## src/rtl/bcd_to_bin.sv

```systemverilog
// Sequential BCD-to-binary converter using reverse double-dabble, one step per clock.
// Optional invalid-digit detection is enabled by defining INVALID_CHECK_EN.
module bcd_to_bin #(
  parameter int unsigned DIGITS = 4,
  parameter int unsigned BIN_W  = 14
) (
  input  logic                  clk,
  input  logic                  reset,
  input  logic                  start,
  input  logic [4*DIGITS-1:0]   bcd_in,
  output logic                  busy,
  output logic                  done,
  output logic [BIN_W-1:0]      bin_out,
  output logic                  err
);

  localparam int unsigned BcdW = 4 * DIGITS;
  localparam int unsigned CntW = $clog2(BIN_W + 1);

  typedef enum logic [1:0] {StIdle, StConv, StDone} state_e;

  state_e            state_q, state_d;
  logic [BcdW-1:0]   sh_bcd_q, sh_bcd_d;
  logic [BIN_W-1:0]  sh_bin_q, sh_bin_d;
  logic [CntW-1:0]   cnt_q, cnt_d;
  logic              busy_q, busy_d;
  logic              done_q, done_d;
  logic [BIN_W-1:0]  bin_q, bin_d;
  logic              err_q, err_d;

  logic [BcdW-1:0]   bcd_shifted, bcd_fixed;
  logic [BIN_W-1:0]  bin_shifted;
  logic              invalid;

`ifdef INVALID_CHECK_EN
  always_comb begin
    invalid = 1'b0;
    for (int i = 0; i < DIGITS; i++) begin
      if (bcd_in[4*i +: 4] > 4'd9) invalid = 1'b1;
    end
  end
`else
  assign invalid = 1'b0;
`endif

  // One reverse double-dabble step: shift the pair right, then pull every digit >= 8 down by 3.
  always_comb begin
    bcd_shifted = sh_bcd_q >> 1;
    bin_shifted = {sh_bcd_q[0], sh_bin_q[BIN_W-1:1]};
    bcd_fixed   = bcd_shifted;
    for (int i = 0; i < DIGITS; i++) begin
      if (bcd_shifted[4*i +: 4] >= 4'd8) bcd_fixed[4*i +: 4] = bcd_shifted[4*i +: 4] - 4'd3;
    end
  end

  always_comb begin
    state_d  = state_q;
    sh_bcd_d = sh_bcd_q;
    sh_bin_d = sh_bin_q;
    cnt_d    = cnt_q;
    busy_d   = busy_q;
    done_d   = 1'b0;
    bin_d    = bin_q;
    err_d    = err_q;
    unique case (state_q)
      StIdle: begin
        if (start) begin
          if (invalid) begin
            state_d = StDone;
            done_d  = 1'b1;
            err_d   = 1'b1;
            bin_d   = '0;
          end else begin
            state_d  = StConv;
            sh_bcd_d = bcd_in;
            sh_bin_d = '0;
            cnt_d    = '0;
            busy_d   = 1'b1;
            err_d    = 1'b0;
          end
        end
      end
      StConv: begin
        sh_bcd_d = bcd_fixed;
        sh_bin_d = bin_shifted;
        cnt_d    = cnt_q + 1'b1;
        if (cnt_q == CntW'(BIN_W - 1)) begin
          state_d = StDone;
          bin_d   = bin_shifted;
          done_d  = 1'b1;
          busy_d  = 1'b0;
          err_d   = 1'b0;
        end
      end
      StDone: begin
        state_d = StIdle;
      end
      default: state_d = StIdle;
    endcase
  end

  always_ff @(posedge clk) begin
    if (reset) begin
      state_q  <= StIdle;
      sh_bcd_q <= '0;
      sh_bin_q <= '0;
      cnt_q    <= '0;
      busy_q   <= 1'b0;
      done_q   <= 1'b0;
      bin_q    <= '0;
      err_q    <= 1'b0;
    end else begin
      state_q  <= state_d;
      sh_bcd_q <= sh_bcd_d;
      sh_bin_q <= sh_bin_d;
      cnt_q    <= cnt_d;
      busy_q   <= busy_d;
      done_q   <= done_d;
      bin_q    <= bin_d;
      err_q    <= err_d;
    end
  end

  assign busy    = busy_q;
  assign done    = done_q;
  assign bin_out = bin_q;
  assign err     = err_q;

endmodule
```

## config.mk

```make
export PLATFORM = ihp-sg13g2
export DESIGN_NAME = bcd_to_bin
export DESIGN_NICKNAME = d
export VERILOG_FILES = /design/src/rtl/bcd_to_bin.sv
export SDC_FILE = /design/constraint.sdc
export NUM_CORES = 1
export LEC_CHECK = 0
export BUFFER_PORTS_ARGS = -buffer_cell sg13g2_buf_2
export CORE_AREA = 25 25 120 114
export DETAILED_ROUTE_END_ITERATION = 10
export DIE_AREA = 0 0 145 139
export HOLD_SLACK_MARGIN = 0.06
export PLACE_DENSITY = 0.8
export SLEW_MARGIN = 40
export SYNTH_ARGS = -nofsm -noshare
export SYNTH_HDL_FRONTEND = slang
export SYNTH_SLANG_ARGS = --single-unit
```

## constraint.sdc

```tcl
create_clock -name clk -period 1.3 [get_ports clk]
set_clock_uncertainty 0.1 [all_clocks]
set_input_delay 0.13 -clock clk [delete_from_list [all_inputs] [get_ports clk]]
set_output_delay 0.13 -clock clk [all_outputs]
set_load 0.03 [all_outputs]
```

# ---- Word-level counts from Yosys, hierarchy flattened
# Cells that the tools add are included.
dict set report op_classes {
  n_addsub 5
  magnitude_cmp 4
  n_eq_ne 4
  mux 19
  bitwise_logic 1
  reduce_logical 7
}
# operator n
set op_table {}
lappend op_table {{case mux 16 bit (2 select lines)} 1}
lappend op_table {{case mux 14 bit (2 select lines)} 1}
lappend op_table {{2-to-1 mux 4 bit} 5}
lappend op_table {{2-to-1 mux 16 bit} 1}
lappend op_table {{2-to-1 mux 14 bit} 1}
lappend op_table {{greater-or-equal comparator 4 bit, second input constant} 3}
lappend op_table {{subtractor 4 x 2 -> 4 bit, second input constant} 3}
lappend op_table {{case mux 4 bit (2 select lines)} 1}
lappend op_table {{AND reduction 2 bit} 3}
lappend op_table {{adder 4 x 1 -> 4 bit, second input constant} 1}
lappend op_table {{equality test 4 bit, second input constant} 1}
lappend op_table {{greater-or-equal comparator 3 x 4 -> 1 bit, second input constant} 1}
lappend op_table {{2-to-1 mux 1 bit} 4}
lappend op_table {{2-to-1 mux 2 bit} 2}
lappend op_table {{!= test 2 bit, second input constant} 2}
lappend op_table {{case mux 1 bit (2 select lines)} 2}
lappend op_table {{case mux 2 bit (2 select lines)} 1}
lappend op_table {{subtractor 3 x 2 -> 4 bit, second input constant} 1}
lappend op_table {{AND reduction 3 bit} 1}
lappend op_table {{equality test 2 x 1 -> 1 bit, second input constant} 1}
lappend op_table {{logical NOT 2 bit} 1}
lappend op_table {{nonzero test 2 bit} 1}
lappend op_table {{OR reduction 2 bit} 1}
lappend op_table {{inverter 1 bit} 1}
dict set report word_totals {
  register_bits 53
  input_bits 19
  out_inout_bits 17
  wordCells 48
}

# ---- Depth between registers and ports, before layout
# Gate-level depths: netlist of the first run.
dict set report depth {
  ltp_word 3
  ltp_mapped 7
}

# ---- Least setup slack after synthesis of the first run
# No wires, ideal clock.
dict set report synth_timing {
  path_type {reg2reg}
  start {reg state_q[0]}
  end {reg sh_bcd_q[3]}
  setup_time_ns 0.119
  t_arrival_ns 0.825
  setup_slack_ns 0.257
  stages_incl_launch_ff 8
  path_buffers 3
  path_cell_list {dfrbpq_1 > buf_4 > nor2_1 > or2_1 > buf_2 > buf_2 > o21ai_1 > and3_1}
}
dict set report synth_via {
  elab_chain_len 3
  word_cells_on_any_way 6
}
# item line
set synth_rtl {}
lappend synth_rtl {{start: declaration} 22} ;# state_e state_q, state_d;
lappend synth_rtl {{start signal: assignment} 104} ;# state_q <= StIdle;
lappend synth_rtl {{start signal: assignment} 113} ;# state_q <= state_d;
lappend synth_rtl {{equality test 2 x 1 -> 1 bit / logical NOT 2 bit (equally long branches)} 65} ;# unique case (state_q)
lappend synth_rtl {{nonzero test 2 bit (no source line) / != test 2 bit (equally long branches)} -}
lappend synth_rtl {{AND reduction 2 bit (no source line)} -}
lappend synth_rtl {{end signal: assignment} 105} ;# sh_bcd_q <= '0;
lappend synth_rtl {{end signal: assignment} 114} ;# sh_bcd_q <= sh_bcd_d;
lappend synth_rtl {{end: declaration} 23} ;# logic [BcdW-1:0] sh_bcd_q, sh_bcd_d;
# Parallel ways exist; a longest one is shown, timed or not.
# A chain may end at the register's enable or synchronous reset.

# ---- Final worst setup path of the first run
dict set report layout_timing {
  start {reg state_q[0]}
  end {reg bin_q[4], in the netlist bin_out[4]}
}
dict set report layout_via {
  elab_chain_len 2
}
# item line
set layout_rtl {}
lappend layout_rtl {{equality test 2 x 1 -> 1 bit} 65}
lappend layout_rtl {{AND reduction 2 bit (no source line)} -}
lappend layout_rtl {{end signal: assignment} 119} ;# bin_q <= bin_d;
lappend layout_rtl {{end: declaration} 28} ;# logic [BIN_W-1:0] bin_q, bin_d;
# No other way between the ends.

==> impl_metrics.env, run 1 <==
export IMPL_io_pin_count=36
export IMPL_cts_tree="done"
export IMPL_num_rows=23
export IMPL_crit_type="reg -> reg"
export IMPL_synth_area_top_cells="sg13g2_dfrbpq_1 56%, sg13g2_nor2_1 6.6%, sg13g2_a22oi_1 5.3%"
export IMPL_ir_worst_vdd_v=0.004331
export IMPL_die_h_um=139
export IMPL_delay_of_the_slowest_cell_on_the_worst_path_ns=0.26
export IMPL_cts_htree_levels=3
export IMPL_power_combinational_fraction_pct=7.9
export IMPL_tap_cell_count=0
export IMPL_dr_first_iter_drc_count=104
export IMPL_io_buffer_count=34
export IMPL_worst_setup_path_start_kind="flip-flop"
export IMPL_routed_wire_length_per_instance_um=20.65
export IMPL_vias=2028
export IMPL_synthesis_area_um2=4485
export IMPL_synth_distinct_cells=26
export IMPL_p_leak_nw=193.3
export IMPL_crit_path_max_fanout=8
export IMPL_final_max_slew_violation_count=0
export IMPL_drv_max_cap_violation_count=0
export IMPL_first_pass_grt_wire_length_um=12980
export IMPL_cts_clk_pin_slew_worst_paths_ns=0.05
export IMPL_avgSynthCellArea_um2=16.67
export IMPL_layout_area_overhead_vs_synth_pct=21.56
export IMPL_std_cell_core_area_um2=8221
export IMPL_crit_family="simple AND/OR/NAND/NOR gates"
export IMPL_worst_hold_slack_ns=0.07366
export IMPL_timing_worst_slew_pin_value_ns=0.2361
export IMPL_chipWidth_um=145
export IMPL_grt_pass1_vias=2144
export IMPL_max_slew_margin_rel_pct=90.58
export IMPL_path_cells="nand2b_1, nor4_2, buf_2, buf_2, nand2b_1, a21oi_1"
export IMPL_post_cts_repair_setup_buffers=0
export IMPL_min_period_ns=1.208
export IMPL_finalPower_mw=3.071
export IMPL_gr_total_overflow=0
export IMPL_grt_start_max_net_pins=9
export IMPL_setup_total_negative_slack_ns=0
export IMPL_tritoncts_num_sinks=51
export IMPL_grt_antenna_before_repair=0
export IMPL_power_switching_share_pct=16.83
export IMPL_power_density_nw_per_um2=563.3
export IMPL_clock_path_buffers=2
export IMPL_pwr_share_seq_pct=72.2
export IMPL_p_switching_mw=0.5169
export IMPL_outcome="complete, no violations"
export IMPL_synth_ff_latch_count=51
export IMPL_drt_drc_violations_left=0
export IMPL_post_drt_via_cell_ratio=5.351
export IMPL_cp_buffers_inverters=2
export IMPL_start_util_pct=54.56
export IMPL_unrepaired_setup_endpoints_after_global_routing="no"
export IMPL_cts_root_buffer="sg13g2_buf_4"
export IMPL_critPathRequiredTime_ns=1.31
export IMPL_post_synth_inst_count=269
export IMPL_final_setup_viol_count=0
export IMPL_synthMostInstantiatedCell="sg13g2_dfrbpq_1"
export IMPL_yosysSeqAreaShare_pct=55.71
export IMPL_worst_skew_pair_late_latency_ns=0.23
export IMPL_synth_yosys_warnings=1
export IMPL_tritoncts_num_buffers=9
export IMPL_ant_nets=0
export IMPL_finalHoldViolCount=0
export IMPL_cp_arrival_ns=1.22
export IMPL_routabilityCongestion=0.4607
export IMPL_pins_over_their_fanout_limit=0
export IMPL_share_clk_of_total_power_pct=19.9
export IMPL_synth_area_leader_cell="sg13g2_dfrbpq_1"
export IMPL_diodes=0
export IMPL_slowest_cell_on_the_critical_path="sg13g2_dfrbpq_1"
export IMPL_post_dp_hpwl_um=6050
export IMPL_final_layout_size_suffix_gt1_share_pct=13.98
export IMPL_global_route_usage_total_pct=5.538
export IMPL_intPower_mw=2.554
export IMPL_drt_pass1_iterations=5
export IMPL_detail_route_wirelength_um=7825
export IMPL_yosys_most_used_dff="sg13g2_dfrbpq_1"
export IMPL_design_die_area_um2=20160
export IMPL_crit_path_end_kind="flip-flop"
export IMPL_achievable_frequency_mhz=828.1
export IMPL_worst_hold_path_type="in -> reg"
export IMPL_synth_top_cell_area_share_pct=55.71
export IMPL_fin_crit_sh_pct=92.89
export IMPL_finalNetCount=395
export IMPL_synth_commonest_cells="51 x sg13g2_dfrbpq_1, 41 x sg13g2_nor2_1, 24 x sg13g2_a21oi_1, 22 x sg13g2_a22oi_1, 22 x sg13g2_nand2_1"
-- path summary, 6_finish.rpt --
kind	start	endpoint	slack [ns]	depth (start not counted)
setup / recovery	state_q[0]$_SDFFE_PP0P_	bin_out[4]$_SDFFE_PP0P_	0.09	6
hold / removal	bcd_in[5]	sh_bcd_q[5]$_SDFFE_PP0P_	0.07	4
setup reg to reg	state_q[0]$_SDFFE_PP0P_	bin_out[4]$_SDFFE_PP0P_	0.09	6
hold reg to reg	bin_out[0]$_SDFFE_PP0P_	bin_out[0]$_SDFFE_PP0P_	0.21	2
-- power by group through the flow --
stage                     clock [mW]  sequential (mW)  combinational [mW]
after floorplan                    0             2.24               0.164
after global placement             0             2.25               0.227
after detailed placement           0             2.25               0.231
after CTS                      0.634             2.22               0.240
after global routing           0.696             2.22               0.273
final                          0.610             2.22               0.243
-- cell usage in the layout, fill, tap and decap left out --
cell,netlist,layout
sg13g2_dfrbpq_1,51,51
sg13g2_tiehi,1,51
sg13g2_nor2_1,41,41
sg13g2_buf_2,8,40
sg13g2_a21oi_1,24,24
sg13g2_nand2_1,22,22
sg13g2_a22oi_1,22,22
sg13g2_o21ai_1,19,19
sg13g2_buf_1,8,18
sg13g2_nand2b_1,16,16
sg13g2_inv_1,7,12
sg13g2_buf_4,3,10
sg13g2_nand3_1,9,9
sg13g2_or2_1,7,7
sg13g2_xnor2_1,6,6
sg13g2_nor3_1,5,5
sg13g2_and2_1,4,4
sg13g2_mux2_1,4,4
sg13g2_dlygate4sd3_1,0,4
sg13g2_a21o_1,3,3
sg13g2_nor2b_1,2,2
sg13g2_or3_1,2,2
sg13g2_buf_8,0,2
sg13g2_nor4_2,1,1
sg13g2_xor2_1,1,1
sg13g2_nand4_1,1,1
sg13g2_and3_1,1,1
sg13g2_tielo,1,1
-- flip-flops by register name, indices dropped and copies added, names as in the netlist --
| register | count |
|---|---|
| sh_bin_q | 13 |
| sh_bcd_q | 16 |
| bin_out | 14 |
| done | 1 |
| busy | 1 |
| state_q | 2 |
| cnt_q | 4 |
-- cell families (layout without fill, tap and decap cells) --
| family | count (synthesis) | in the layout | synth area share [%] |
|---|---|---|---|
| AND/OR/NAND/NOR | 111 | 111 | 20.47 |
| AO/OA/AOI/OAI | 68 | 68 | 14.87 |
| flip-flops | 51 | 51 | 55.71 |
| buffers and inverters | 26 | 86 | 4.734 |
| XOR/XNOR | 7 | 7 | 2.266 |
| multiplexers | 4 | 4 | 1.618 |
| other | 2 | 52 | 0.3237 |
-- routing by layer --
layer / wire (um) / vias to the layer above / track usage [%]
Metal1: - / 1115 / -
Metal3: 3308 / 45 / 8.233
Metal5: 0 / - / 0
Metal2: 4312 / 868 / 14.70
Metal4: 204 / 0 / 0
-- timing repair --
item / 4_1_cts / 5_1_grt
endpoints found under the hold margin: 6 / 0
resized for setup: 0 / 2
hold buffers: 4 / 0
setup endpoints to repair: 0 / 8
-- cell type report --
type | count | area, um^2
Tie cell | 52 | 377.4
Fill cell | 436 | 2769
Multi-Input combinational cell | 190 | 1760
Inverter | 7 | 38.10
Sequential cell | 51 | 2498
Clock buffer | 9 | 130.6
Timing Repair Buffer | 65 | 620.5
Clock inverter | 5 | 27.22
-- metrics by stage --
stage / utilization, % / worst slack [ns] / instance area, um^2 / cells
finish: 66.32 / 0.09238 / 5452 / 379
global route: 66.32 / 0.001385 / 5452 / 379
CTS: 66.28 / 0.06726 / 5449 / 379
detailed placement: 63.56 / 0.08822 / 5225 / 361
global placement: 63.56 / 0.1594 / 5225 / 361
floorplan: - / 0.2569 / 4848 / 319
-- worst min-delay path, stage by stage --
cell	delay (ns)
sg13g2_buf_2	0.06
sg13g2_o21ai_1	0.07
sg13g2_or2_1	0.07
sg13g2_o21ai_1	0.05
No activity file was read; power rests on OpenSTA's default activity.
==> inputs of run 2 (changes only) <==
BUFFER_PORTS_ARGS = -buffer_cell sg13g2_buf_4   (was -buffer_cell sg13g2_buf_2)
==> run 2 against run 1 <==
Net effect:
- via count up 1.3%
- total power up 0.26%
- utilization up 2.1 points
- largest cell class unchanged
==> impl_metrics.env, run 2 (synthesized netlist as in run 1, its figures left out) <==
export IMPL_crit_family="simple AND/OR/NAND/NOR gates"
export IMPL_gr_total_overflow=0
export IMPL_stdcell_count=381
export IMPL_cp_arrival_ns=1.20
export IMPL_r2r_worst_path_cells=6
export IMPL_tritoncts_num_sinks=51
export IMPL_crit_path_max_fanout=8
export IMPL_ir_worst_vdd_v=0.003270
export IMPL_place_ws_ns=0.09401
export IMPL_num_rows=23
export IMPL_grt_pass1_vias=2076
export IMPL_drt_pass1_iterations=4
export IMPL_wl_metal3_um=3427
export IMPL_post_drt_via_cell_ratio=5.394
export IMPL_setup_total_negative_slack_ns=0
export IMPL_layout_area_overhead_vs_synth_pct=25.49
export IMPL_routabilityCongestion=0.4616
export IMPL_start_util_pct=54.56
export IMPL_finalHoldViolCount=0
export IMPL_chipWidth_um=145
export IMPL_fin_crit_sh_pct=91.77
export IMPL_tritoncts_num_buffers=9
export IMPL_critical_path_reg2reg_startpoint="state_q[0]$_SDFFE_PP0P_"
export IMPL_final_max_slew_violation_count=0
export IMPL_worst_setup_path_start_kind="flip-flop"
export IMPL_min_period_ns=1.193
export IMPL_largest_register_ffs=16
export IMPL_worst_hold_path_type="in -> reg"
export IMPL_highest_signal_layer="Metal4"
export IMPL_drt_drc_violations_left=0
export IMPL_cts_tree="done"
export IMPL_delay_of_the_slowest_cell_on_the_worst_path_ns=0.24
export IMPL_clock_path_buffers=2
export IMPL_critPathCapture="bin_out[4]$_SDFFE_PP0P_"
export IMPL_placed_cells=363
export IMPL_drv_max_cap_violation_count=0
export IMPL_p_leak_nw=188.8
export IMPL_critPathRequiredTime_ns=1.30
export IMPL_die_h_um=139
export IMPL_design_die_area_um2=20160
export IMPL_worst_skew_pair_late_latency_ns=0.23
export IMPL_diodes=0
export IMPL_finalNetCount=397
export IMPL_tap_cell_count=0
export IMPL_cts_root_buffer="sg13g2_buf_4"
export IMPL_pins_over_their_fanout_limit=0
export IMPL_cp_buffers_inverters=2
export IMPL_timing_worst_slew_pin_value_ns=0.2553
export IMPL_startpoint="state_q[0]$_SDFFE_PP0P_"
export IMPL_vias=2055
export IMPL_max_slew_margin_rel_pct=89.82
export IMPL_post_dp_hpwl_um=6062
export IMPL_drt_metal2_wl_um=4114
export IMPL_setup_slack_ns=0.1070
export IMPL_global_route_usage_total_pct=5.322
export IMPL_io_buffer_count=34
export IMPL_holdCritStartpoint="bcd_in[5]"
export IMPL_final_layout_size_suffix_gt1_share_pct=13.39
export IMPL_io_pin_count=36
export IMPL_cts_htree_levels=3
export IMPL_dr_first_iter_drc_count=149
export IMPL_fin_util_pct=68.46
export IMPL_outcome="complete, no violations"
export IMPL_fillerInstances=414
export IMPL_multiInputGateArea_um2=1760
export IMPL_unrepaired_setup_endpoints_after_global_routing="no"
export IMPL_path_cells="nand2b_1, nor4_2, buf_2, buf_1, nand2_1, a21oi_1"
export IMPL_grt_antenna_before_repair=0
export IMPL_layout_common_cells="51 x sg13g2_tiehi, 50 x sg13g2_dfrbpq_1, 43 x sg13g2_buf_4, 41 x sg13g2_nor2_1, 24 x sg13g2_a21oi_1"
export IMPL_final_common_cell="sg13g2_tiehi"
export IMPL_worst_r2r_setup_slack_ns=0.11
export IMPL_metal4RoutedLength_um=151
export IMPL_std_cell_core_area_um2=8221
export IMPL_slowest_cell_on_the_critical_path="sg13g2_dfrbpq_2"
export IMPL_worstReg2RegEnd="bin_out[4]$_SDFFE_PP0P_"
export IMPL_crit_type="reg -> reg"
export IMPL_final_setup_viol_count=0
export IMPL_max_flop_register="sh_bcd_q"
export IMPL_first_pass_grt_wire_length_um=12390
export IMPL_power_density_nw_per_um2=547.1
export IMPL_design_area_um2=5628
export IMPL_achievable_frequency_mhz=838.3
export IMPL_ant_nets=0
export IMPL_cts_clk_pin_slew_worst_paths_ns=0.05
export IMPL_cp_num_cells=6
export IMPL_area_sequential_um2=2500
export IMPL_grt_start_max_net_pins=9
export IMPL_crit_path_end_kind="flip-flop"
export IMPL_routed_wire_length_per_instance_um=20.19
export IMPL_detail_route_wirelength_um=7693
export IMPL_place_area_um2=5401
run 2: worst min-delay path by stage:
stage                           endpoint  slack, ns  cells past startpoint
6_report        sh_bcd_q[5]$_SDFFE_PP0P_       0.08                      4
3_5_place_dp     state_q[0]$_SDFFE_PP0P_       0.19                      2
3_3_place_gp     state_q[0]$_SDFFE_PP0P_       0.19                      2
5_1_grt         sh_bcd_q[5]$_SDFFE_PP0P_       0.07                      4
2_1_floorplan  sh_bcd_q[15]$_SDFFE_PP0P_       0.16                      2
4_1_cts         sh_bcd_q[5]$_SDFFE_PP0P_       0.06                      4
run 2: metrics by stage:
step                      power [mW]  hold slack [ns]
after floorplan                2.401           0.1584
after CTS                      3.092          0.06440
after global placement         2.480           0.1850
after global routing           3.187          0.06881
after detailed placement       2.487           0.1872
final                          3.079          0.08040
run 2: worst min-delay path, cell delays in order:
cell and delay (ns):
sg13g2_buf_4 0.06, sg13g2_o21ai_1 0.07, sg13g2_or2_1 0.07, sg13g2_o21ai_1 0.05
run 2: cell type report:
cell class	count	area share [%]
flip-flops and latches	51	44.42
multi-input cells	190	31.27
repair buffers	67	14.12
tie cells	52	6.705
clock buffers	9	2.321
inverters	7	0.6770
clock inverters	5	0.4836
run 2: per-layer routing:
| metal | track usage, % | vias to the layer above |
|---|---|---|
| Metal5 | 0 | - |
| Metal4 | 0 | 0 |
| Metal1 | - | 1117 |
| Metal2 | 13.50 | 905 |
| Metal3 | 8.388 | 33 |
run 2: timing repair:
action,4_1_cts,5_1_grt
resized for setup,0,2
setup buffers,0,0
hold buffers,4,0
setup endpoints to repair,0,10
endpoints found under the hold margin,5,0
run 2: power by group:
part / switching, mW / internal [mW]
Clock: 0.341 / 0.267
Combinational: 0.138 / 0.115
Sequential: 0.0358 / 2.18
==> inputs of run 3 (changes only) <==
CORE_AREA = 25 25 125 118   (was 25 25 120 114)
DIE_AREA = 0 0 150 143   (was 0 0 145 139)
PLACE_DENSITY = 0.76   (was 0.8)
clock period = 1 ns   (was 1.3 ns; I/O delays follow)
==> run 3 against run 2 <==
Net effect:
- the flow now finishes with violations (setup timing)
- sequential share of layout area is 3.8 points lower
- clock power rose by 30%
- combinational power grew 66%
- critical path depth unchanged
- largest cell class unchanged
- via count rose by 5.2%
- highest routed layer is now Metal5
- worst setup slack got worse by 0.14 ns
- cell count grew 6.8%
==> impl_metrics.env, run 3 (synthesized netlist as in run 1, its figures left out) <==
export IMPL_cts_tree="done"
export IMPL_die_h_um=143
export IMPL_std_cell_core_area_um2=9014
export IMPL_final_max_slew_violation_count=0
export IMPL_pwr_share_seq_pct=70.4
export IMPL_routabilityCongestion=0.4961
export IMPL_post_dp_hpwl_um=6249
export IMPL_io_pin_count=36
export IMPL_design_area_um2=6165
export IMPL_share_clk_of_total_power_pct=19.3
export IMPL_area_sequential_um2=2502
export IMPL_violations_in_the_final_reports="setup timing"
export IMPL_drv_max_cap_violation_count=0
export IMPL_crit_path_max_fanout=8
export IMPL_global_route_usage_total_pct=5.692
export IMPL_start_util_pct=49.76
export IMPL_worst_skew_pair_late_latency_ns=0.23
export IMPL_cts_root_buffer="sg13g2_buf_4"
export IMPL_worst_hold_path_type="in -> reg"
export IMPL_place_area_um2=5630
export IMPL_pins_over_their_fanout_limit=0
export IMPL_ant_nets=0
export IMPL_first_pass_grt_wire_length_um=13530
export IMPL_tap_cell_count=0
export IMPL_detail_route_wirelength_um=8323
export IMPL_largest_register_ffs=16
export IMPL_grt_start_max_net_pins=9
export IMPL_fillerInstances=461
export IMPL_worst_setup_path_start_kind="flip-flop"
export IMPL_achievable_frequency_mhz=963.7
export IMPL_finalHoldViolCount=0
export IMPL_power_density_nw_per_um2=663.5
export IMPL_cp_buffers_inverters=2
export IMPL_intPower_mw=3.404
export IMPL_crit_type="reg -> reg"
export IMPL_cts_htree_levels=3
export IMPL_finalPower_mw=4.091
export IMPL_final_layout_size_suffix_gt1_share_pct=18.18
export IMPL_setup_total_negative_slack_ns=-0.3062
export IMPL_crit_path_end_kind="flip-flop"
export IMPL_power_combinational_fraction_pct=10.3
export IMPL_power_switching_share_pct=16.79
export IMPL_clock_path_buffers=2
export IMPL_max_flop_register="sh_bcd_q"
export IMPL_slowest_cell_on_the_critical_path="sg13g2_dfrbpq_1"
export IMPL_critPathRequiredTime_ns=1.01
export IMPL_layout_area_overhead_vs_synth_pct=37.46
export IMPL_finalNetCount=423
export IMPL_worst_hold_slack_ns=0.08902
export IMPL_grt_antenna_before_repair=0
export IMPL_cts_clk_pin_slew_worst_paths_ns=0.05
export IMPL_p_leak_nw=213.7
export IMPL_drt_pass1_iterations=5
export IMPL_tritoncts_num_buffers=9
export IMPL_routed_wire_length_per_instance_um=20.45
export IMPL_design_die_area_um2=21450
export IMPL_multiInputGateArea_um2=1800
export IMPL_outcome="complete, but fails checks"
export IMPL_path_cells="nand2_1, nor4_2, buf_8, buf_8, nand2_1, a21oi_1"
export IMPL_place_ws_ns=-0.07851
export IMPL_tritoncts_num_sinks=51
export IMPL_final_common_cell="sg13g2_tiehi"
export IMPL_delay_of_the_slowest_cell_on_the_worst_path_ns=0.19
export IMPL_post_drt_via_cell_ratio=5.310
export IMPL_fin_crit_sh_pct=103.8
export IMPL_grt_pass1_vias=2254
export IMPL_p_switching_mw=0.6867
export IMPL_ir_worst_vdd_v=0.006491
export IMPL_drt_drc_violations_left=0
export IMPL_diodes=0
export IMPL_setup_slack_ns=-0.03769
export IMPL_vias=2161
export IMPL_cp_arrival_ns=1.04
export IMPL_crit_family="simple AND/OR/NAND/NOR gates"
export IMPL_min_period_ns=1.038
export IMPL_gr_total_overflow=0
export IMPL_max_slew_margin_rel_pct=93.56
export IMPL_chipWidth_um=150
export IMPL_unrepaired_setup_endpoints_after_global_routing="yes"
export IMPL_final_setup_viol_count=18
export IMPL_io_buffer_count=34
export IMPL_layout_common_cells="51 x sg13g2_tiehi, 49 x sg13g2_dfrbpq_1, 46 x sg13g2_buf_4, 40 x sg13g2_nor2_1, 29 x sg13g2_buf_1"
export IMPL_num_rows=24
export IMPL_timing_worst_slew_pin_value_ns=0.1614
export IMPL_dr_first_iter_drc_count=147
run 3: worst paths after layout:
| kind | cells after the start | end | slack [ns] | start |
|---|---|---|---|---|
| setup / recovery | 6 | bin_out[7]$_SDFFE_PP0P_ | -0.04 | cnt_q[2]$_SDFFE_PP0P_ |
| hold / removal | 3 | bin_out[13]$_SDFFE_PP0P_ | 0.09 | reset |
| setup reg to reg | 6 | bin_out[7]$_SDFFE_PP0P_ | -0.04 | cnt_q[2]$_SDFFE_PP0P_ |
| hold reg to reg | 2 | sh_bin_q[1]$_SDFFE_PP0P_ | 0.21 | sh_bin_q[1]$_SDFFE_PP0P_ |
run 3: power by group through the flow:
stage          sequential (mW)  combinational (mW)  clock (mW)
6_report                  2.88               0.421       0.789
5_1_grt                   2.88               0.467       0.897
4_1_cts                   2.88               0.390       0.824
3_5_place_dp              2.92               0.356           0
3_3_place_gp              2.91               0.348           0
2_1_floorplan             2.91               0.217           0
run 3: final cells by class:
cell class	count	share of cell area [%]
clock inverters	5	0.4414
clock buffers	9	2.119
repair buffers	93	20.92
inverters	7	0.6180
flip-flops and latches	51	40.58
tie cells	52	6.121
multi-input cells	190	29.19
run 3: stage by stage:
step	utilization, %	cells
after global placement	62.46	375
after detailed placement	62.46	375
final	68.40	407
after floorplan	-	319
after global routing	68.40	407
after CTS	66.83	402
run 3: worst min-delay path, stage by stage:
cell            delay (ns)
sg13g2_buf_4          0.08
sg13g2_buf_1          0.16
sg13g2_a21oi_1        0.05
run 3: repair_timing:
item,CTS,global route
hold buffers,11,1
setup endpoints to repair,35,47
pin swaps,0,6
cloned,0,0
endpoints found under the hold margin,11,1
resized for setup,11,13
setup buffers,2,4
run 3: routing by layer:
layer / share of wire, % / wire, um / track usage [%] / vias up
Metal5: 0.096 / 8 / 0 / -
Metal4: 2.5 / 211 / 0 / 4
Metal3: 41 / 3426 / 8.378 / 49
Metal2: 56 / 4677 / 15.20 / 928
Metal1: - / - / - / 1180
